### src/rtl/dbg_bus_port_if.sv
// Purpose: bundles the host, bus and snoop signals of dbg_bus_port.
// Latency: none (wires only).
// Backpressure: host_ready gates host_valid; bus_slot grants one drive cycle.
//
// Port summary (slave = dbg_bus_port, master = debug host / bus model):
//   host_data/host_valid -> FIFO push, host_ready <- FIFO has room
//   bus_slot             -> bus free for dbg in the next cycle
//   dbg_out/dbg_drive    <- word driven onto the wired-OR bus (zero when idle)
//   bus_in               -> resolved bus value seen by the snoop logic
//   snoop_req/snoop_ack  -> arm a capture / release a held capture
//   snoop_data/valid     <- captured bus word
//   fifo_count           <- current FIFO occupancy

interface dbg_bus_port_if #(
  parameter int word_width = 16,
  parameter int fifo_depth = 4
);
  localparam int cnt_width = $clog2(fifo_depth) + 1;

  logic [word_width-1:0] host_data;
  logic                  host_valid;
  logic                  host_ready;
  logic                  bus_slot;
  logic [word_width-1:0] dbg_out;
  logic                  dbg_drive;
  logic [word_width-1:0] bus_in;
  logic                  snoop_req;
  logic [word_width-1:0] snoop_data;
  logic                  snoop_valid;
  logic                  snoop_ack;
  logic [cnt_width-1:0]  fifo_count;

  modport slave (
    input  host_data, host_valid, bus_slot, bus_in, snoop_req, snoop_ack,
    output host_ready, dbg_out, dbg_drive, snoop_data, snoop_valid, fifo_count
  );

  modport master (
    output host_data, host_valid, bus_slot, bus_in, snoop_req, snoop_ack,
    input  host_ready, dbg_out, dbg_drive, snoop_data, snoop_valid, fifo_count
  );
endinterface

### src/rtl/dbg_bus_port.sv
// Purpose: debug injection FIFO onto the wired-OR word bus plus a one-shot bus snoop.
// Latency: bus_slot in cycle N drives the head word in cycle N+1; push-to-drive needs a later slot.
// Backpressure: host_ready low while the FIFO is full; snoop holds its capture until snoop_ack.
//
// Ports:
//   clk    - system clock, rising edge
//   reset  - synchronous, active-high
//   bus    - dbg_bus_port_if.slave (host push, bus drive, bus snoop, occupancy)

`ifndef WORD_WIDTH
`define WORD_WIDTH 16
`endif

module dbg_bus_port #(
  parameter int word_width = `WORD_WIDTH,
  parameter int fifo_depth = 4
) (
  input  logic          clk,
  input  logic          reset,
  dbg_bus_port_if.slave bus
);

  localparam int cnt_width = $clog2(fifo_depth) + 1;
  localparam int ptr_width = $clog2(fifo_depth);

  typedef logic [word_width-1:0] word_t;
  typedef logic [cnt_width-1:0]  cnt_t;
  typedef logic [ptr_width-1:0]  ptr_t;

  // Snoop FSM encoding
  localparam logic [1:0] SNOOP_IDLE  = 2'b00;
  localparam logic [1:0] SNOOP_ARMED = 2'b01;
  localparam logic [1:0] SNOOP_HOLD  = 2'b10;

  // ---------------------------------------------------------------------------
  // Injection FIFO
  // ---------------------------------------------------------------------------
  word_t mem [fifo_depth];
  ptr_t  wr_ptr;
  ptr_t  rd_ptr;
  cnt_t  count;

  logic  ready;
  logic  push;
  logic  pop;

  // Ready depends only on registered occupancy, so a pop in the same cycle
  // never opens room for a push: a full FIFO refuses the word this cycle.
  assign ready = (count < cnt_t'(fifo_depth));
  assign push  = bus.host_valid & ready;
  // A push into an empty FIFO is not visible to pop until the next cycle,
  // so there is no bypass path from host_data to dbg_out.
  assign pop   = bus.bus_slot & (count != '0);

  // Storage carries no reset; validity is tracked by the pointers and count.
  always_ff @(posedge clk) begin
    if (push) begin
      mem[wr_ptr] <= bus.host_data;
    end
  end

  always_ff @(posedge clk) begin
    if (reset) begin
      wr_ptr <= '0;
      rd_ptr <= '0;
      count  <= '0;
    end else begin
      if (push) begin
        wr_ptr <= wr_ptr + ptr_t'(1);
      end
      if (pop) begin
        rd_ptr <= rd_ptr + ptr_t'(1);
      end
      // Simultaneous push and pop leaves the occupancy unchanged.
      if (push && !pop) begin
        count <= count + cnt_t'(1);
      end else if (pop && !push) begin
        count <= count - cnt_t'(1);
      end
    end
  end

  // ---------------------------------------------------------------------------
  // Bus drive
  // ---------------------------------------------------------------------------
  // The word register is reloaded every cycle: it carries the head word only
  // in the cycle following a granted slot and is forced to zero otherwise, so
  // a stale value can never leak onto the wired-OR bus.
  word_t dbg_out_q;
  logic  dbg_drive_q;

  always_ff @(posedge clk) begin
    if (reset) begin
      dbg_out_q   <= '0;
      dbg_drive_q <= 1'b0;
    end else if (pop) begin
      dbg_out_q   <= mem[rd_ptr];
      dbg_drive_q <= 1'b1;
    end else begin
      dbg_out_q   <= '0;
      dbg_drive_q <= 1'b0;
    end
  end

  // ---------------------------------------------------------------------------
  // Snoop FSM
  // ---------------------------------------------------------------------------
  logic [1:0] snoop_state;
  word_t      snoop_data_q;
  logic       snoop_valid_q;

  always_ff @(posedge clk) begin
    if (reset) begin
      snoop_state   <= SNOOP_IDLE;
      snoop_data_q  <= '0;
      snoop_valid_q <= 1'b0;
    end else begin
      case (snoop_state)
        SNOOP_IDLE: begin
          if (bus.snoop_req) begin
            snoop_state <= SNOOP_ARMED;
          end
        end
        SNOOP_ARMED: begin
          // Any non-idle bus value qualifies, including our own dbg_out word
          // once it has resolved onto the bus.
          if (bus.bus_in != '0) begin
            snoop_data_q  <= bus.bus_in;
            snoop_valid_q <= 1'b1;
            snoop_state   <= SNOOP_HOLD;
          end
        end
        SNOOP_HOLD: begin
          // A request arriving with the ack is dropped, not re-armed.
          if (bus.snoop_ack) begin
            snoop_valid_q <= 1'b0;
            snoop_state   <= SNOOP_IDLE;
          end
        end
        default: begin
          snoop_state   <= SNOOP_IDLE;
          snoop_valid_q <= 1'b0;
        end
      endcase
    end
  end

  // ---------------------------------------------------------------------------
  // Outputs
  // ---------------------------------------------------------------------------
  assign bus.host_ready  = ready;
  assign bus.fifo_count  = count;
  assign bus.dbg_out     = dbg_out_q;
  assign bus.dbg_drive   = dbg_drive_q;
  assign bus.snoop_data  = snoop_data_q;
  assign bus.snoop_valid = snoop_valid_q;

endmodule

### src/flat_wrapper.sv
// flat-port wrapper written by rule: the top's interface ports become plain ports
module dbg_bus_port_flat 
#(
  parameter int word_width = `WORD_WIDTH,
  parameter int fifo_depth = 4
)
  (clk, reset, bus_host_data, bus_host_valid, bus_bus_slot, bus_bus_in, bus_snoop_req, bus_snoop_ack, bus_host_ready, bus_dbg_out, bus_dbg_drive, bus_snoop_data, bus_snoop_valid, bus_fifo_count);
  dbg_bus_port_if #(.word_width(word_width), .fifo_depth(fifo_depth)) bus_i ();
  input  logic clk;
  input  logic reset;
  input wire logic [$bits(bus_i.host_data)-1:0] bus_host_data;
  input wire logic [$bits(bus_i.host_valid)-1:0] bus_host_valid;
  input wire logic [$bits(bus_i.bus_slot)-1:0] bus_bus_slot;
  input wire logic [$bits(bus_i.bus_in)-1:0] bus_bus_in;
  input wire logic [$bits(bus_i.snoop_req)-1:0] bus_snoop_req;
  input wire logic [$bits(bus_i.snoop_ack)-1:0] bus_snoop_ack;
  output wire logic [$bits(bus_i.host_ready)-1:0] bus_host_ready;
  output wire logic [$bits(bus_i.dbg_out)-1:0] bus_dbg_out;
  output wire logic [$bits(bus_i.dbg_drive)-1:0] bus_dbg_drive;
  output wire logic [$bits(bus_i.snoop_data)-1:0] bus_snoop_data;
  output wire logic [$bits(bus_i.snoop_valid)-1:0] bus_snoop_valid;
  output wire logic [$bits(bus_i.fifo_count)-1:0] bus_fifo_count;
  assign bus_i.host_data = bus_host_data;
  assign bus_i.host_valid = bus_host_valid;
  assign bus_i.bus_slot = bus_bus_slot;
  assign bus_i.bus_in = bus_bus_in;
  assign bus_i.snoop_req = bus_snoop_req;
  assign bus_i.snoop_ack = bus_snoop_ack;
  assign bus_host_ready = bus_i.host_ready;
  assign bus_dbg_out = bus_i.dbg_out;
  assign bus_dbg_drive = bus_i.dbg_drive;
  assign bus_snoop_data = bus_i.snoop_data;
  assign bus_snoop_valid = bus_i.snoop_valid;
  assign bus_fifo_count = bus_i.fifo_count;
  dbg_bus_port #(.word_width(word_width), .fifo_depth(fifo_depth)) u_core (.clk(clk), .reset(reset), .bus(bus_i));
endmodule
### config.mk
export PLATFORM = asap7
export DESIGN_NAME = dbg_bus_port_flat
export DESIGN_NICKNAME = d
export VERILOG_FILES = /design/src/rtl/dbg_bus_port_if.sv /design/src/rtl/dbg_bus_port.sv /design/src/flat_wrapper.sv
export SDC_FILE = /design/constraint.sdc
export NUM_CORES = 1
export LEC_CHECK = 0
export ABC_CLOCK_PERIOD_IN_PS = 530
export BUFFER_PORTS_ARGS = -buffer_cell BUFx4_ASAP7_75t_R
export CAP_MARGIN = 15
export CORE_UTILIZATION = 47
export CORNER = TC
export CTS_CLUSTER_DIAMETER = 5
export DETAILED_ROUTE_END_ITERATION = 10
export PLACE_DENSITY = 0.73
export SYNTH_ARGS = -nofsm -noshare
export SYNTH_HDL_FRONTEND = slang
export SYNTH_SLANG_ARGS = --single-unit
### constraint.sdc
# times in ps, capacitances in fF
create_clock -name clk -period 530 [get_ports clk]
set_input_delay 53 -clock clk [delete_from_list [all_inputs] [get_ports clk]]
set_output_delay 53 -clock clk [all_outputs]
set_load 2 [all_outputs]
### asap7_excerpts/config.mk
# From asap7/config.mk (excerpt)
# The design's config.mk overrides what is set with ?=.
export DONT_USE_CELLS          = *x1p*_ASAP7* *xp*_ASAP7*
export DONT_USE_CELLS          += SDF* ICG*
export IO_PLACER_H             ?= M4
export IO_PLACER_V             ?= M5
export MIN_ROUTING_LAYER       ?= M2
export MIN_CLK_ROUTING_LAYER   ?= M4
export MAX_ROUTING_LAYER       ?= M7
### asap7_excerpts/tech.lef
# From asap7/lef/asap7_tech_1x_201209.lef (excerpt)
LAYER M1
  TYPE ROUTING ;
  DIRECTION VERTICAL ;
  PITCH 0.036 ;
  WIDTH 0.018 ;
END M1
LAYER M2
  TYPE ROUTING ;
  DIRECTION HORIZONTAL ;
  WIDTH 0.018 ;
  PITCH 0.045 0.036 ;
END M2
LAYER M3
  TYPE ROUTING ;
  DIRECTION VERTICAL ;
  PITCH 0.036 ;
  WIDTH 0.018 ;
END M3
LAYER M4
  TYPE ROUTING ;
  DIRECTION HORIZONTAL ;
  PITCH 0.048 ;
  WIDTH 0.024 ;
END M4
LAYER M5
  TYPE ROUTING ;
  DIRECTION VERTICAL ;
  PITCH 0.048 ;
  WIDTH 0.024 ;
END M5
LAYER M6
  TYPE ROUTING ;
  DIRECTION HORIZONTAL ;
  PITCH 0.064 ;
  WIDTH 0.032 ;
END M6
LAYER M7
  TYPE ROUTING ;
  DIRECTION VERTICAL ;
  PITCH 0.064 ;
  WIDTH 0.032 ;
  TYPE ROUTING ;
  DIRECTION VERTICAL ;
END M7
# From asap7/lef/asap7sc7p5t_28_R_1x_220121a.lef (excerpt)
SITE asap7sc7p5t
  CLASS CORE ;
  SIZE 0.054 BY 0.270 ;
END asap7sc7p5t
### asap7_excerpts/setRC.tcl
# From asap7/setRC.tcl (excerpt)
# kohm/um and fF/um, for estimates until the routed wires are extracted.
set_layer_rc -layer M2 -resistance 4.62311E-02 -capacitance 1.84542E-01
set_layer_rc -layer M3 -resistance 3.63251E-02 -capacitance 1.53955E-01
set_layer_rc -layer M4 -resistance 2.03083E-02 -capacitance 1.89434E-01
set_layer_rc -layer M5 -resistance 1.93005E-02 -capacitance 1.71593E-01
set_layer_rc -layer M6 -resistance 1.18619E-02 -capacitance 1.76146E-01
set_layer_rc -layer M7 -resistance 1.25311E-02 -capacitance 1.47030E-01
set_wire_rc -signal -resistance 3.23151E-02 -capacitance 1.73323E-01
set_wire_rc -clock -resistance 5.13971E-02 -capacitance 1.44549E-01
### asap7_excerpts/cells.lib
/* An excerpt, not the whole library; the values are those that the flow read. Cells: for some kinds
   of gate, the type with the most instances after synthesis of run 1. It also covers part of the
   worst setup path after synthesis of run 1. Some of that path's arcs have their delay table, in
   full. Where several tables fit an arc's edges, the slowest sets its delay; tables that set no
   delay on this path are left out. The other tables are samples, cut to their first index points.
   All files have the units and conditions of the first. Other cells, attributes and tables are
   omitted. */
/* asap7/lib/NLDM/asap7sc7p5t_AO_RVT_TT_nldm_211120.lib.gz */
library (asap7sc7p5t_AO_RVT_TT_nldm_211120) {
  delay_model : table_lookup;
  capacitive_load_unit (1,ff);
  leakage_power_unit : "1pW";
  time_unit : "1ps";
  voltage_unit : "1V";
  input_threshold_pct_fall : 50;
  input_threshold_pct_rise : 50;
  nom_temperature : 25;
  nom_voltage : 0.7;
  output_threshold_pct_fall : 50;
  output_threshold_pct_rise : 50;
  slew_lower_threshold_pct_fall : 10;
  slew_lower_threshold_pct_rise : 10;
  slew_upper_threshold_pct_fall : 90;
  slew_upper_threshold_pct_rise : 90;
  operating_conditions (PVT_0P7V_25C) {
    process : 1;
    temperature : 25;
    voltage : 0.7;
  }
  lu_table_template (delay_template_7x7_x1) {
    variable_1 : input_net_transition;
    variable_2 : total_output_net_capacitance;
  }
  power_lut_template (power_template_7x7_x1) {
    variable_1 : input_transition_time;
    variable_2 : total_output_net_capacitance;
  }
  cell (AO21x1_ASAP7_75t_R) {
    area : 0.08748;
    leakage_power () {
      value : 121.333;
    }
    pin (Y) {
      direction : output;
      function : "(A1 * A2) + (B)";
      timing () {
        related_pin : "B";
        timing_sense : positive_unate;
        timing_type : combinational;
        when : "(!A1 * A2)";
        cell_rise (delay_template_7x7_x1) {
          index_1 ("5, 10, 20, 40, 80, 160, 320");
          index_2 ("0.72, 1.44, 2.88, 5.76, 11.52, 23.04, 46.08");
          values ( \
            "13.7514, 16.8361, 22.6744, 34.1131, 56.8478, 102.229, 192.947", \
            "15.5146, 18.6053, 24.4576, 35.9069, 58.6537, 104.035, 194.757", \
            "18.483, 21.5831, 27.4473, 38.9215, 61.6826, 107.088, 197.803", \
            "22.6296, 25.7789, 31.7062, 43.225, 65.9805, 111.4, 202.116", \
            "28.2606, 31.4882, 37.377, 48.9099, 71.7842, 117.224, 207.939", \
            "35.554, 38.9825, 44.9759, 56.4801, 79.2972, 124.937, 215.767", \
            "44.4972, 48.3504, 54.6345, 66.1689, 88.9844, 134.457, 225.524" \
          );
        }
      }
      internal_power () {
        related_pin : "B";
        when : "(!A1 * !A2)";
        rise_power (power_template_7x7_x1) {
          index_1 ("5, 10");
          index_2 ("0.72, 1.44");
          values ( \
            "0.101072, 0.105126", \
            "0.096912, 0.100737" \
          );
        }
      }
    }
    pin (A1) {
      direction : input;
      capacitance : 0.556025;
    }
    pin (A2) {
      direction : input;
      capacitance : 0.57002;
    }
    pin (B) {
      direction : input;
      capacitance : 0.570737;
    }
  }
}
/* asap7/lib/NLDM/asap7sc7p5t_INVBUF_RVT_TT_nldm_220122.lib.gz */
library (asap7sc7p5t_INVBUF_RVT_TT_nldm_211120) {
  cell (INVx1_ASAP7_75t_R) {
    area : 0.04374;
    leakage_power () {
      value : 51.1588;
    }
    pin (Y) {
      direction : output;
      function : "!A";
    }
    pin (A) {
      direction : input;
      capacitance : 0.619928;
    }
  }
}
/* asap7/lib/NLDM/asap7sc7p5t_OA_RVT_TT_nldm_211120.lib.gz */
library (asap7sc7p5t_OA_RVT_TT_nldm_211120) {
  cell (OA211x2_ASAP7_75t_R) {
    area : 0.11664;
    leakage_power () {
      value : 158.446;
    }
    pin (Y) {
      direction : output;
      function : "(A1 * B * C) + (A2 * B * C)";
    }
    pin (A1) {
      direction : input;
      capacitance : 0.488092;
    }
    pin (A2) {
      direction : input;
      capacitance : 0.516908;
    }
    pin (B) {
      direction : input;
      capacitance : 0.393812;
    }
    pin (C) {
      direction : input;
      capacitance : 0.404454;
    }
  }
}
/* asap7/lib/NLDM/asap7sc7p5t_SEQ_RVT_TT_nldm_220123.lib */
library (asap7sc7p5t_SEQ_RVT_TT_nldm_220123) {
  power_lut_template (passive_power_template_7x1) {
    variable_1 : input_transition_time;
  }
  cell (DFFHQNx1_ASAP7_75t_R) {
    area : 0.2916;
    leakage_power () {
      value : 229.737;
    }
    pin (QN) {
      direction : output;
      function : "IQN";
    }
    pin (CLK) {
      direction : input;
      capacitance : 0.474736;
      internal_power () {
        when : "(!D * !QN)";
        fall_power (passive_power_template_7x1) {
          index_1 ("5, 10");
          values ( \
            "0.573837, 0.570405" \
          );
        }
      }
    }
    pin (D) {
      direction : input;
      capacitance : 0.558822;
    }
    ff (IQN,IQNN) {
      clocked_on : "CLK";
      next_state : "!D";
    }
  }
}
/* asap7/lib/NLDM/asap7sc7p5t_SIMPLE_RVT_TT_nldm_211120.lib.gz */
library (asap7sc7p5t_SIMPLE_RVT_TT_nldm_211120) {
  lu_table_template (delay_template_7x7_x1) {
    variable_1 : input_net_transition;
    variable_2 : total_output_net_capacitance;
  }
  cell (NAND2x1_ASAP7_75t_R) {
    area : 0.08748;
    leakage_power () {
      value : 91.2355;
    }
    pin (Y) {
      direction : output;
      function : "(!A) + (!B)";
      timing () {
        related_pin : "A";
        timing_sense : negative_unate;
        timing_type : combinational;
        cell_fall (delay_template_7x7_x1) {
          index_1 ("5, 10, 20, 40, 80, 160, 320");
          index_2 ("0.72, 1.44, 2.88, 5.76, 11.52, 23.04, 46.08");
          values ( \
            "7.47976, 9.5856, 13.7298, 21.9732, 38.4309, 71.3278, 137.124", \
            "8.81233, 10.9406, 15.108, 23.3538, 39.8414, 72.7334, 138.525", \
            "10.6367, 13.1409, 17.5877, 25.8649, 42.3261, 75.2554, 141.041", \
            "13.2224, 16.3091, 21.5071, 30.6774, 47.2905, 80.2345, 145.816", \
            "16.2852, 20.5129, 27.1652, 38.1793, 56.6533, 89.7456, 155.222", \
            "19.0939, 25.0875, 34.4201, 48.9438, 71.4605, 108.493, 174.931", \
            "19.7212, 28.5903, 42.0332, 62.3251, 92.2146, 137.981, 212.166" \
          );
        }
      }
    }
    pin (A) {
      direction : input;
      capacitance : 0.990183;
    }
    pin (B) {
      direction : input;
      capacitance : 0.990331;
    }
  }
}
# Yosys cells after proc, flatten, opt, wreduce, memory -nomap -nowiden
# Memories as Yosys holds them, arrays and structs flattened. A register that Yosys moved wholly into a read port is not among the register bits.
# Index checks and enable logic that the tools add are counted.
# word_totals
word_cells,46
mem_count,1
in_bits,38
reg_bits,27
output_inout_bits,38
ramBits,64
# classes
bitwise_logic,4
n_mux,12
addsub,4
eq_ne,5
n_reduce_logical,12
magnitude_cmp,1
# mem_list
memory,words,word_bits,read_ports,rd_clocked_by_memory_dff,wr,line_no,text
u_core.mem,4,16,1,1,1,dbg_bus_port.sv:38,word_t mem [fifo_depth];
# ops
cell,count
nonzero test 16 bit,1
2-to-1 mux 2 bit,3
2-to-1 mux 3 bit,2
case mux 2 bit (3 select lines),1
AND reduction 3 bit,2
2-to-1 mux 1 bit,5
adder 2 x 1 -> 2 bit (second input constant),2
inequality test 2 bit (second input constant),2
adder 3 x 1 -> 3 bit (second input constant),1
less-than comparator 3 bit (second input constant),1
case mux 1 bit (3 select lines),1
nonzero test 3 bit,1
subtractor 3 x 1 -> 3 bit (second input constant),1
AND 1 bit,2
== test 2 x 1 -> 1 bit (second input constant),1
== test 2 bit (second input constant),1
logical AND 1 bit,2
logical NOT 1 bit,2
logical NOT 2 bit,1
inequality test 2 x 1 -> 1 bit (second input constant),1
NOT 1 bit,2
AND reduction 2 bit,1
nonzero test 2 bit,1
OR reduction 2 bit,1

# Logic depth before layout (Yosys ltp)
# Gate-level depths: netlist of run 1.
# depth
depth_word,6
ltp_mapped,8
ltp_nobuf,6

# Worst setup path after synthesis of run 1
# Ideal clock, no wire load.
# synth_path
path_kind,reg-to-reg
start,"register u_core.count[2], in the netlist u_core.bus.fifo_count[2]"
end,"register u_core.count[2], in the netlist u_core.bus.fifo_count[2]"
t_required_ps,510.0
path_buffers,2
path_stages_with_launch,9
synth_period_minus_slack_ps,283.1
arrival_ps,263.1
path_slack_ps,246.9
path_cell_list,DFFHQNx1 > BUFx2 > NAND2x1 > AO21x1 > BUFx2 > FAx1 > AND5x1 > AO21x1 > AO21x1
# synth_via
elab_chain_cells,5
word_cells_on_any_way,13
classes_between,add/sub: 2; order compare: 1; mux: 2; bitwise: 2; reduce/logical: 6
# synth_rtl
element,line_no,text
"start, declared",dbg_bus_port.sv:41,cnt_t count;
"start signal, assigned",dbg_bus_port.sv:76,count <= count + cnt_t'(1);
"start signal, assigned",dbg_bus_port.sv:78,count <= count - cnt_t'(1);
less-than comparator 3 bit or nonzero test 3 bit (tied branches),"dbg_bus_port.sv:49, dbg_bus_port.sv:53",
"AND 1 bit, on equally long branches","dbg_bus_port.sv:50, dbg_bus_port.sv:53",
"logical NOT 1 bit, on equally long branches","dbg_bus_port.sv:77, dbg_bus_port.sv:75",
"logical AND 1 bit, on equally long branches","dbg_bus_port.sv:77, dbg_bus_port.sv:75",
nonzero test 2 bit (no line) or 2-to-1 mux 3 bit (tied branches),--,
# Parallel ways exist; a longest one is shown, timed or not. The select of a mux whose other input is x is not followed.
# A chain may end at the register's enable or synchronous reset.

# Final worst setup path of run 1
# layout_path
start,"register u_core.count[2], in the netlist u_core.bus.fifo_count[2]"
end,memory u_core.mem[0][13] in the netlist's numbering
# layout_via
elab_chain_cells,4
# layout_rtl
element,line_no,text
less-than comparator 3 bit,dbg_bus_port.sv:49,assign ready = (count < cnt_t'(fifo_depth));
AND 1 bit,dbg_bus_port.sv:50,assign push = bus.host_valid & ready;
2-to-1 mux 1 bit,dbg_bus_port.sv:57,if (push) begin
2-to-1 mux 1 bit (not written as such),dbg_bus_port.sv:58,mem[wr_ptr] <= bus.host_data;
"end, declared",dbg_bus_port.sv:38,
# No other way between the ends.

# Cells and area after synthesis of run 1, for the excerpt's cell types
# synth_cell_usage
lib_cell,count,area_um2
DFFHQNx1,107,31.201
INVx1,80,3.499
AO21x1,70,6.124
OA211x2,50,5.832
NAND2x1,50,4.374
types not in the excerpt (16),165,15.280
all cells,522,66.310

# Worst setup path after synthesis of run 1, arc by arc
# Ideal clock, no wire load.
# synth_path_start
path_kind,reg-to-reg
launch_clock_arrival_ps,0.0
# synth_path_arcs
lib_cell,arc,edges,in_slew_ps,load_cap_fF,arc_delay_ps,t_out_ps
DFFHQNx1,CLK->QN,rise->rise,0.0,2.53,56.1,56.1
BUFx2,A->Y,rise->rise,34.2,5.30,34.5,90.6
NAND2x1,A->Y,rise->fall,27.4,1.71,15.2,105.8
AO21x1,B->Y,fall->fall,16.2,0.53,22.9,128.6
BUFx2,A->Y,fall->fall,8.7,4.44,25.6,154.3
FAx1,CI->CON,fall->rise,19.4,1.43,28.7,183.0
AND5x1,D->Y,rise->rise,47.9,0.56,45.8,228.8
AO21x1,B->Y,rise->rise,15.8,0.57,16.6,245.4
AO21x1,A2->Y,rise->rise,10.2,0.56,17.6,263.1
# synth_path_end
arrival_ps,263.1
t_required_ps,510.0
path_slack_ps,246.9

==> results.toml, run 1 <==
[min_path]
worstHoldEndpoint = "u_core.wr_ptr[1]$_SDFFE_PP0P_"
hold_path_depth = 3
min_path_type = "input port to flip-flop"
hp-start = "reset"

[run]
drv_cap = 0

[timing]
clock.fmax_ghz = 3.12
max-slew-margin-rel_pct = 36.8
fin_crit_ps = 321
period_share_pct = 60.5
worst_pin_slew_ps = 202
worst_slack_ps = 209
final.setup_skew_ps = 4.77
fin_tns_setup_ps = 0
report.final.hold_viol_count = 0
rsz0062_at_grt = "no"
maxSlewViolCount = 0
setup_viol = 0

[final_layout]
n_fill_cell = 745
drive_gt1_share_pct = 32.6
areaGrowthSynthToFinish_pct = 15.2
final_core_util_pct = 55.6
antenna_cells = 0
nets = 619

[setup_path]
critPathTopFamily = "simple AND/OR/NAND/NOR gates"
crit_type = "flip-flop to flip-flop"
cp.arrival_ps = 383
cp-start-kind = "flip-flop"
worst-path-buf-inv = 1
crit_chain = "AND2x2 > AND3x1 > BUFx3 > NOR2x1 > AO21x1"
reg2reg_from = "u_core.bus.fifo_count[2]$_SDFFE_PP0P_"
critical_path.slowest_cell = "AND3x1"
reg2reg_to = "u_core.mem[0][13]$_DFFE_PP_"
rr_worst_depth = 5
crit_path_start = "u_core.bus.fifo_count[2]$_SDFFE_PP0P_"
crit_fanout = 17
critPathMaxStageDelay_ps = 88
required_ps = 593
r2r_slack_ps = 209
cp-end-kind = "flip-flop"

[power_and_ir_drop]
power_density_nw_per_um2 = 12500
ir_worst_vdd_v = 0.00357
leakagePower_uw = 0.0667

[floorplan]
dieHeight_um = 13.9
io_pins = 76
core_um2 = 137
row_count = 43
start_util_pct = 48.3
die_w_um = 13.9
die_area_um2 = 193

[routing]
drt-initial-drc-count = 89
vias = 4302
wl_per_cell_um = 1.63
wl_um = 1090
drc = 0
ant_nets = 0
vias_per_cell = 6.41
firstDrtPassIters = 4

[clock_network]
cts-root-buf = "BUFx4"
cts_tree = "built"
cts_setup_buffers = 0
cts_buffer_depth = 2
holdBufCountCts = 0
h-tree-depth = 3
clk_latency_ps = 65
cts_buffers = 9
clock-sinks = 107
cts.reportedPaths.clkPinSlew_ps = 28
ctsResizeCount = 0

[yosys]
yosys_warnings = 1
synth_xor_area_share_pct = 0.484
netlist-cell-type-count = 21
syn_inst = 522
synth_simple_gate_area_share_pct = 19.0
yosys.area_share.adder_pct = 0.308
seq_area_frac_synth_pct = 47.1
syn-num-nets = 561
synth_compound_area_share_pct = 24.1
netlist_area_um2 = 66.3
ys_seq_elements = 107
avgSynthCellArea_um2 = 0.127
synth_comb_area_leader = "compound AO/OA/AOI/OAI gates"

[place]
dp_hpwl_um = 767
post-place-ws_ps = 202
port_buffers = 75
gp_congestion = 0.514

[global_route]
grt_max_degree = 48
grt-ovfl-total = 0
grt_pass1_wl_um = 1840
grt_usage_pct = 7.20
grt_pass1_vias = 4100

[status]
status = "finished clean"
## worst min-delay path: cells and delay by family
kind	cells	cell delay (ps)
buf+inv	2	27
simple gates	1	15
## cells in the final DEF (no fill, tap or decap)
cell	Yosys	routed
DFFHQNx1	107	106
BUFx4	0	84
INVx1	80	80
AO21x1	70	70
NAND2x1	50	50
OA211x2	50	50
NOR2x1	48	48
OA21x2	35	35
OR3x1	20	20
AND3x1	9	9
AND2x2	5	5
BUFx2	29	5
BUFx3	4	5
OR4x1	4	4
AOI211x1	2	2
XNOR2x2	2	2
NOR2x2	2	2
NAND3x1	1	1
AND4x1	1	1
OAI21x1	1	1
AND5x1	1	1
FAx1	1	1
BUFx24	0	1
BUFx10	0	1
DFFHQNx2	0	1
## metrics by stage
stage | power, µW | hold WS (ps) | area [µm²] | instances
final | 955 | 12.9 | 76.4 | 671
after global routing | 991 | 8.16 | 76.4 | 671
after detailed placement | 829 | 66.2 | 74.5 | 655
after CTS | 960 | 9.91 | 76.4 | 671
after floorplan | 776 | 60.1 | 66.3 | 522
after global placement | 824 | 66.2 | 74.5 | 655
## per-layer routing
layer	track usage [%]	vias to the layer above	wire length [µm]
M7	0	-	0
M6	0	0	0
M5	2.59	0	33
M4	3.36	37	114
M3	13.3	192	494
M2	16.3	2250	451
M1	-	1823	-
## worst max path at each step
| stage | endpoint | slack, ps | cells after the start |
|---|---|---|---|
| finish | u_core.mem[0][13]$_DFFE_PP_ | 209 | 5 |
| global route | u_core.mem[1][8]$_DFFE_PP_ | 193 | 5 |
| CTS | u_core.mem[1][6]$_DFFE_PP_ | 211 | 5 |
| detailed placement | u_core.bus.snoop_data[3]$_SDFFE_PP0P_ | 202 | 5 |
| global placement | u_core.bus.snoop_data[2]$_SDFFE_PP0P_ | 210 | 5 |
| floorplan | u_core.bus.fifo_count[2]$_SDFFE_PP0P_ | 247 | 8 |
## cell families after synthesis
logic type	Yosys count
AO/OA/AOI/OAI	158
AND/OR/NAND/NOR	141
buffers and inverters	113
flip-flops	107
XOR/XNOR	2
adder cells (fa/ha/maj)	1
## power by group
group          internal, µW  total, µW  switching (µW)
Combinational           198        337             139
Sequential              400        480            79.8
Clock                  66.5        139            72.1
Total                   664        955             291
## cells in the mapped netlist
| cell | instances | area share (%) |
|---|---|---|
| NAND2x1 | 50 | 6.6 |
| NOR2x2 | 2 | 0.44 |
| AND2x2 | 5 | 0.66 |
| AOI211x1 | 2 | 0.53 |
| AND4x1 | 1 | 0.15 |
| AND5x1 | 1 | 0.18 |
| OR3x1 | 20 | 2.6 |
| XNOR2x2 | 2 | 0.48 |
| OAI21x1 | 1 | 0.18 |
| INVx1 | 80 | 5.3 |
| FAx1 | 1 | 0.31 |
| AO21x1 | 70 | 9.2 |
| NOR2x1 | 48 | 6.3 |
| OA21x2 | 35 | 5.4 |
| BUFx3 | 4 | 0.53 |
| BUFx2 | 29 | 3.2 |
| AND3x1 | 9 | 1.2 |
| NAND3x1 | 1 | 0.24 |
| OA211x2 | 50 | 8.8 |
| OR4x1 | 4 | 0.62 |
| DFFHQNx1 | 107 | 47 |
## sequential cells by signal (all words and copies together), names as in the netlist
name and count:
u_core.bus.snoop_data 16, u_core.bus.dbg_drive 1, u_core.bus.dbg_out 16, u_core.snoop_state 2
u_core.bus.fifo_count 3, u_core.mem 64, u_core.bus.snoop_valid 1, u_core.wr_ptr 2
u_core.rd_ptr 2
## layout make-up
type / instances / area [µm²] / area share, %
flip-flops and latches: 107 / 31.2 / 40.9
inverters: 80 / 3.50 / 4.58
well taps: 86 / 2.51 / 3.28
repair buffers: 80 / 8.09 / 10.6
clock buffers: 16 / 1.92 / 2.52
multi-input cells: 302 / 29.1 / 38.2
Note: power is estimated with default switching activity, not from simulation.
==> inputs of run 2 (changes only) <==
--- a/config.mk
+++ b/config.mk
@@ -5,14 +5,15 @@
 export SDC_FILE = /design/constraint.sdc
 export NUM_CORES = 1
 export LEC_CHECK = 0
-export ABC_CLOCK_PERIOD_IN_PS = 530
+export ABC_AREA = 1
+export ABC_CLOCK_PERIOD_IN_PS = 260
 export BUFFER_PORTS_ARGS = -buffer_cell BUFx4_ASAP7_75t_R
 export CAP_MARGIN = 15
 export CORE_UTILIZATION = 47
 export CORNER = TC
 export CTS_CLUSTER_DIAMETER = 5
 export DETAILED_ROUTE_END_ITERATION = 10
-export PLACE_DENSITY = 0.73
+export PLACE_DENSITY = 0.75
 export SYNTH_ARGS = -nofsm -noshare
 export SYNTH_HDL_FRONTEND = slang
 export SYNTH_SLANG_ARGS = --single-unit
==> constraint.sdc (replaced) <==
# times in ps, capacitances in fF
create_clock -name clk -period 260 [get_ports clk]
set_input_delay 26 -clock clk [delete_from_list [all_inputs] [get_ports clk]]
set_output_delay 26 -clock clk [all_outputs]
set_load 2 [all_outputs]
==> run 2 against run 1 <==
Effect of this change:
- combinational power up 130%
- worst hold slack got worse by 8.7 ps
- non-clock buffer count rose by 71
- fmax increased by 29%
- final area up 11%
- count of clock-buffer cells in the layout decreased by 3
- sequential power rose by 87%
- area after synthesis grew 5.6%
- via count up 7.3%
- core utilization increased by 3.2 points
- global-route usage increased by 0.26 points
==> results.toml, run 2 <==
[clock_network]
cts-root-buf = "BUFx4"
cts_buffers = 9
h-tree-depth = 3
cts_tree = "built"
clock-sinks = 107
clk_latency_ps = 68
cts_setup_buffers = 0
cts_buffer_depth = 2
cts.reportedPaths.clkPinSlew_ps = 31
ctsResizeCount = 0

[global_route]
grt_pass1_wl_um = 1930
grt_pass1_vias = 4591
grt_max_degree = 35
grtUsagem2_pct = 15.5
grt_usage_pct = 7.46
grtUsagem3_pct = 15.2
grt-busiest-layer = "M2"
grt-ovfl-total = 0
grtUsagem4_pct = 2.59

[final_layout]
antenna_cells = 0
largest_reg_flops = 64
layout_common_cells = "DFFHQNx1 (107), INVx1 (97), BUFx4 (84)"
nets = 718
drive_gt1_share_pct = 45.3
final_common_cell = "DFFHQNx1"
regMostFlops = "u_core.mem"
areaGrowthSynthToFinish_pct = 21.3

[timing]
worst_slack_ps = 11.4
final.setup_skew_ps = 5.98
worst_pin_slew_ps = 90.3
clock.fmax_ghz = 4.02
period_share_pct = 95.6
rsz0062_at_grt = "no"
maxSlewViolCount = 0
max-slew-margin-rel_pct = 71.8
report.final.hold_viol_count = 0
fin_crit_ps = 249
setup_viol = 0
fin_tns_setup_ps = 0

[status]
status = "finished clean"

[routing]
ant_nets = 0
drc = 0
firstDrtPassIters = 3
wl_m2_um = 441
drt-initial-drc-count = 68
vias_per_cell = 5.98
wl_um = 1170
dr_wl_m4_um = 92
m3_length_um = 587
vias = 4618
wl_per_cell_um = 1.52

[power_and_ir_drop]
seqPwrFrac_pct = 46.6
power_density_nw_per_um2 = 22700
switching_power_uw = 592
leakagePower_uw = 0.0769
p_int_uw = 1340
pwr-share-comb_pct = 40.5
clockPowerShare_pct = 12.9
switching_share_pct = 30.7
ir_worst_vdd_v = 0.00517

[floorplan]
row_count = 44
die_area_um2 = 202
dieHeight_um = 14.2
die_w_um = 14.2
core_um2 = 144
io_pins = 76
start_util_pct = 48.5

[setup_path]
reg2reg_from = "u_core.bus.fifo_count[2]$_SDFFE_PP0P_"
cp.arrival_ps = 304
cp-start-kind = "flip-flop"
required_ps = 316
crit_path_start = "u_core.bus.fifo_count[2]$_SDFFE_PP0P_"
rr_worst_depth = 6
crit_fanout = 7
crit_type = "flip-flop to flip-flop"
cp-end-kind = "flip-flop"

[place]
gp_congestion = 0.520
post-place-ws_ps = 12.9
dp_hpwl_um = 789
port_buffers = 75

[yosys]
yosysTopAreaCellShare_pct = 44.5
netlist_area_um2 = 70.0
ys_seq_elements = 107
async_reset_ff_share_pct = 0
synth_area_leaders = "DFFHQNx1 (45%), OA21x2 (12%), NOR2x1 (7.0%), INVx1 (6.1%), NAND2x1 (4.5%)"
synth_top_area_cell = "DFFHQNx1"
netlist-cell-type-count = 22
syn-num-nets = 587
yosys-top-cells-count = "DFFHQNx1 (107), INVx1 (97), OA21x2 (83)"
syn_inst = 548
yosys_warnings = 1
synthFlopType = "DFFHQNx1"
synth_most_common_cell = "DFFHQNx1"
avgSynthCellArea_um2 = 0.128
seq_area_frac_synth_pct = 44.5

[min_path]
hp-start = "bus_host_data[0]"
hold_path_depth = 3
min_path_type = "input port to flip-flop"

[run]
drv_cap = 0
run 2: changes by cell type in the layout (fill, tap and decap cells not counted), sizes merged, moves of 6 or more:
cell   before  now
AND2        5   18
AND3        9    3
AO21       70   52
AOI21       0   19
BUF        96  164
INV        80  100
NAND2      50   40
NOR2       50   69
OA21       35   83
OA211      50    0
OAI21       1   20
OR3        20    4
run 2: cell families (layout without fill, tap and decap cells):
| kind of cell | Yosys count | count (layout) | share of synthesized area (%) |
|---|---|---|---|
| compound gates | 174 | 174 | 25.5 |
| simple gates | 135 | 135 | 18.4 |
| buf+inv | 128 | 264 | 10.6 |
| flops | 107 | 107 | 44.5 |
| xor+xnor | 3 | 3 | 0.687 |
| fa+ha+maj | 1 | 1 | 0.291 |
run 2: path summary, 6_finish.rpt:
check | end | slack [ps]
worst max-delay path | u_core.bus.fifo_count[1]$_SDFFE_PP0P_ | 11
worst min-delay path | u_core.mem[1][0]$_DFFE_PP_ | 4
worst max register to register | u_core.bus.fifo_count[1]$_SDFFE_PP0P_ | 11
worst min register to register | u_core.mem[3][7]$_DFFE_PP_ | 64
run 2: area by class of cell:
type                            instances  area (µm²)
Clock buffer                           13        1.30
Clock inverter                          3       0.262
Fill cell                             716        59.4
Inverter                               97        4.24
Multi-Input combinational cell        313        31.4
Sequential cell                       107        31.2
Tap cell                               88        2.57
Timing Repair Buffer                  151        13.9
run 2: power by group through the flow:
stage	clock network, µW	registers [µW]	logic [µW]
6_report	249	899	781
5_1_grt	265	909	824
4_1_cts	253	900	781
3_5_place_dp	0	924	767
3_3_place_gp	0	921	757
2_1_floorplan	0	909	661
run 2: timing repair:
item / CTS / global route
hold endpoints to repair: 52 / 27
endpoints found under the setup margin: 0 / 0
hold buffers: 40 / 19
run 2: worst max-delay path, stage by stage (launching register included):
cell and delay, ps:
DFFHQNx1 75, NAND2x2 37, AOI21x1 18, INVx1 16, FAx1 51, AOI21x1 16
OA21x2 23
run 2: stage by stage:
step	hold WS (ps)	area, µm²	power (µW)	std cells	utilization, %
2_1_floorplan	32.8	70.0	1570	548	-
3_3_place_gp	53.2	79.1	1680	697	54.8
3_5_place_dp	53.7	79.1	1690	697	54.8
4_1_cts	0.407	83.5	1930	753	57.9
5_1_grt	0.136	84.9	2000	772	58.8
6_report	4.19	84.9	1930	772	58.8
run 2: routing by layer:
| layer | vias up | part of all wire, % |
|---|---|---|
| M2 | 2410 | 38 |
| M1 | 1961 | - |
| M3 | 191 | 50 |
| M4 | 56 | 7.8 |
| M5 | 0 | 4.4 |
| M6 | 0 | 0 |
| M7 | - | 0 |
==> inputs of run 3 (changes only) <==
--- a/config.mk
+++ b/config.mk
@@ -14,6 +14,7 @@
 export CTS_CLUSTER_DIAMETER = 5
 export DETAILED_ROUTE_END_ITERATION = 10
 export PLACE_DENSITY = 0.75
+export SETUP_SLACK_MARGIN = 20.0
 export SYNTH_ARGS = -nofsm -noshare
 export SYNTH_HDL_FRONTEND = slang
 export SYNTH_SLANG_ARGS = --single-unit
==> run 3 against run 2 <==
Effect of this change:
- sequential cell count stayed put
- routed wire length is 3.0% higher
- worst hold slack worse by 0.40 ps
- sequential power is 0.6% lower
- power is 1.1% higher
- fmax is 4.5% higher
- via count is 0.67% higher
- final cell count is 1.6% lower
- critical path depth stayed put
- clock power is 6% higher
- count of clock-buffer cells in the layout is 2 higher
- largest power group unchanged
- highest routed layer unchanged
==> results.toml, run 3 (synthesized netlist as in run 2, its figures left out) <==
[routing]
dr_wl_m4_um = 100
m3_length_um = 604
wl_um = 1210
wl_m2_um = 455
drt-initial-drc-count = 99
drc = 0
wl_per_cell_um = 1.59
ant_nets = 0
firstDrtPassIters = 4
vias_per_cell = 6.12
vias = 4649

[floorplan]
core_um2 = 144
io_pins = 76
start_util_pct = 48.5
row_count = 44
die_w_um = 14.2
dieHeight_um = 14.2
die_area_um2 = 202

[setup_path]
reg2reg_from = "u_core.bus.fifo_count[2]$_SDFFE_PP0P_"
required_ps = 316
crit_fanout = 7
crit_type = "flip-flop to flip-flop"
cp-start-kind = "flip-flop"
cp.arrival_ps = 294
cp-end-kind = "flip-flop"
crit_path_start = "u_core.bus.fifo_count[2]$_SDFFE_PP0P_"

[timing]
final.setup_skew_ps = 5.00
maxSlewViolCount = 0
period_share_pct = 91.5
worst_slack_ps = 22.2
setup_viol = 0
worst_pin_slew_ps = 68.7
rsz0062_at_grt = "yes"
max-slew-margin-rel_pct = 78.5
fin_crit_ps = 238
fin_tns_setup_ps = 0
holdWs_ps = 3.79
report.final.hold_viol_count = 0
clock.fmax_ghz = 4.20

[run]
drv_cap = 0

[power_and_ir_drop]
ir_worst_vdd_v = 0.00628
leakagePower_uw = 0.0772
power_uw = 1950
power_density_nw_per_um2 = 23100

[status]
status = "finished clean"

[final_layout]
antenna_cells = 0
regMostFlops = "u_core.mem"
largest_reg_flops = 64
areaGrowthSynthToFinish_pct = 20.6
drive_gt1_share_pct = 44.6
n_fill_cell = 702
nets = 706
layout_common_cells = "DFFHQNx1 (106), INVx1 (96), BUFx4 (84)"
final_common_cell = "DFFHQNx1"

[clock_network]
cts_buffer_depth = 2
cts_buffers = 9
clock-sinks = 107
clk_latency_ps = 67
h-tree-depth = 3
cts.reportedPaths.clkPinSlew_ps = 29
cts_tree = "built"
cts-root-buf = "BUFx4"

[global_route]
grt-ovfl-total = 0
grt_pass1_wl_um = 1980
grt_usage_pct = 7.65
grt_pass1_vias = 4618
grt_max_degree = 35

[place]
post-place-ws_ps = 18.1
port_buffers = 75
dp_hpwl_um = 819
gp_congestion = 0.536

[min_path]
hp-start = "bus_bus_in[9]"
min_path_type = "input port to flip-flop"
[run 3: cell count changes in the layout (fill, tap and decap cells not counted), moves of 2 or more]
cell | before | now
BUFx10 | 0 | 4
BUFx2 | 61 | 47
BUFx3 | 9 | 12
BUFx4f | 2 | 0
[run 3: final timing paths]
path,end,slack [ps],cells past startpoint
setup / recovery,u_core.bus.fifo_count[1]$_SDFFE_PP0P_,22,6
hold / removal,u_core.bus.snoop_data[9]$_SDFFE_PP0P_,4,4
setup reg to reg,u_core.bus.fifo_count[1]$_SDFFE_PP0P_,22,6
hold reg to reg,u_core.mem[0][5]$_DFFE_PP_,64,2
[run 3: critical path, stage by stage (launching register included)]
cell	delay (ps)
DFFHQNx2	74
NAND2x2	31
AOI21x1	18
INVx1	17
FAx1	48
AOI21x1	16
OA21x2	22
[run 3: area by class of cell]
| type | instances | area [µm²] | share of cell area, % |
|---|---|---|---|
| clock buffers | 15 | 1.62 | 1.92 |
| inverters | 97 | 4.26 | 5.04 |
| clock inverters | 1 | 0.0729 | 0.0863 |
| multi-input cells | 313 | 31.4 | 37.2 |
| flip-flops and latches | 107 | 31.2 | 37.0 |
| repair buffers | 139 | 13.3 | 15.7 |
| well taps | 88 | 2.57 | 3.04 |
[run 3: repair_timing]
| item | in CTS | in global routing |
|---|---|---|
| endpoints found under the setup margin | 1 | 22 |
| hold buffers | 34 | 9 |
| setup buffers | 2 | 2 |
| pin swaps | 1 | 3 |
| resized for setup | 0 | 3 |
| endpoints found under the hold margin | 51 | 10 |
[run 3: power breakdown]
| group | internal [µW] | switching, µW |
|---|---|---|
| Clock | 111 | 152 |
| Combinational | 445 | 347 |
| Sequential | 806 | 88.6 |
| Total | 1360 | 587 |
[run 3: layer usage]
layer / vias to the layer above / global-route usage [%] / part of all wire [%]
M6: 0 / 0 / 0
M5: 0 / 2.47 / 3.9
M4: 53 / 3.05 / 8.3
M2: 2457 / 15.9 / 38
M7: - / 0 / 0
M1: 1937 / - / -
M3: 202 / 15.8 / 50
[run 3: metrics by stage]
| stage | std cells | area [µm²] | util, % |
|---|---|---|---|
| finish | 760 | 84.4 | 58.5 |
| global route | 760 | 84.4 | 58.5 |
| CTS | 749 | 83.5 | 57.8 |
| detailed placement | 697 | 79.1 | 54.8 |
| global placement | 697 | 79.1 | 54.8 |
| floorplan | 548 | 70.1 | - |
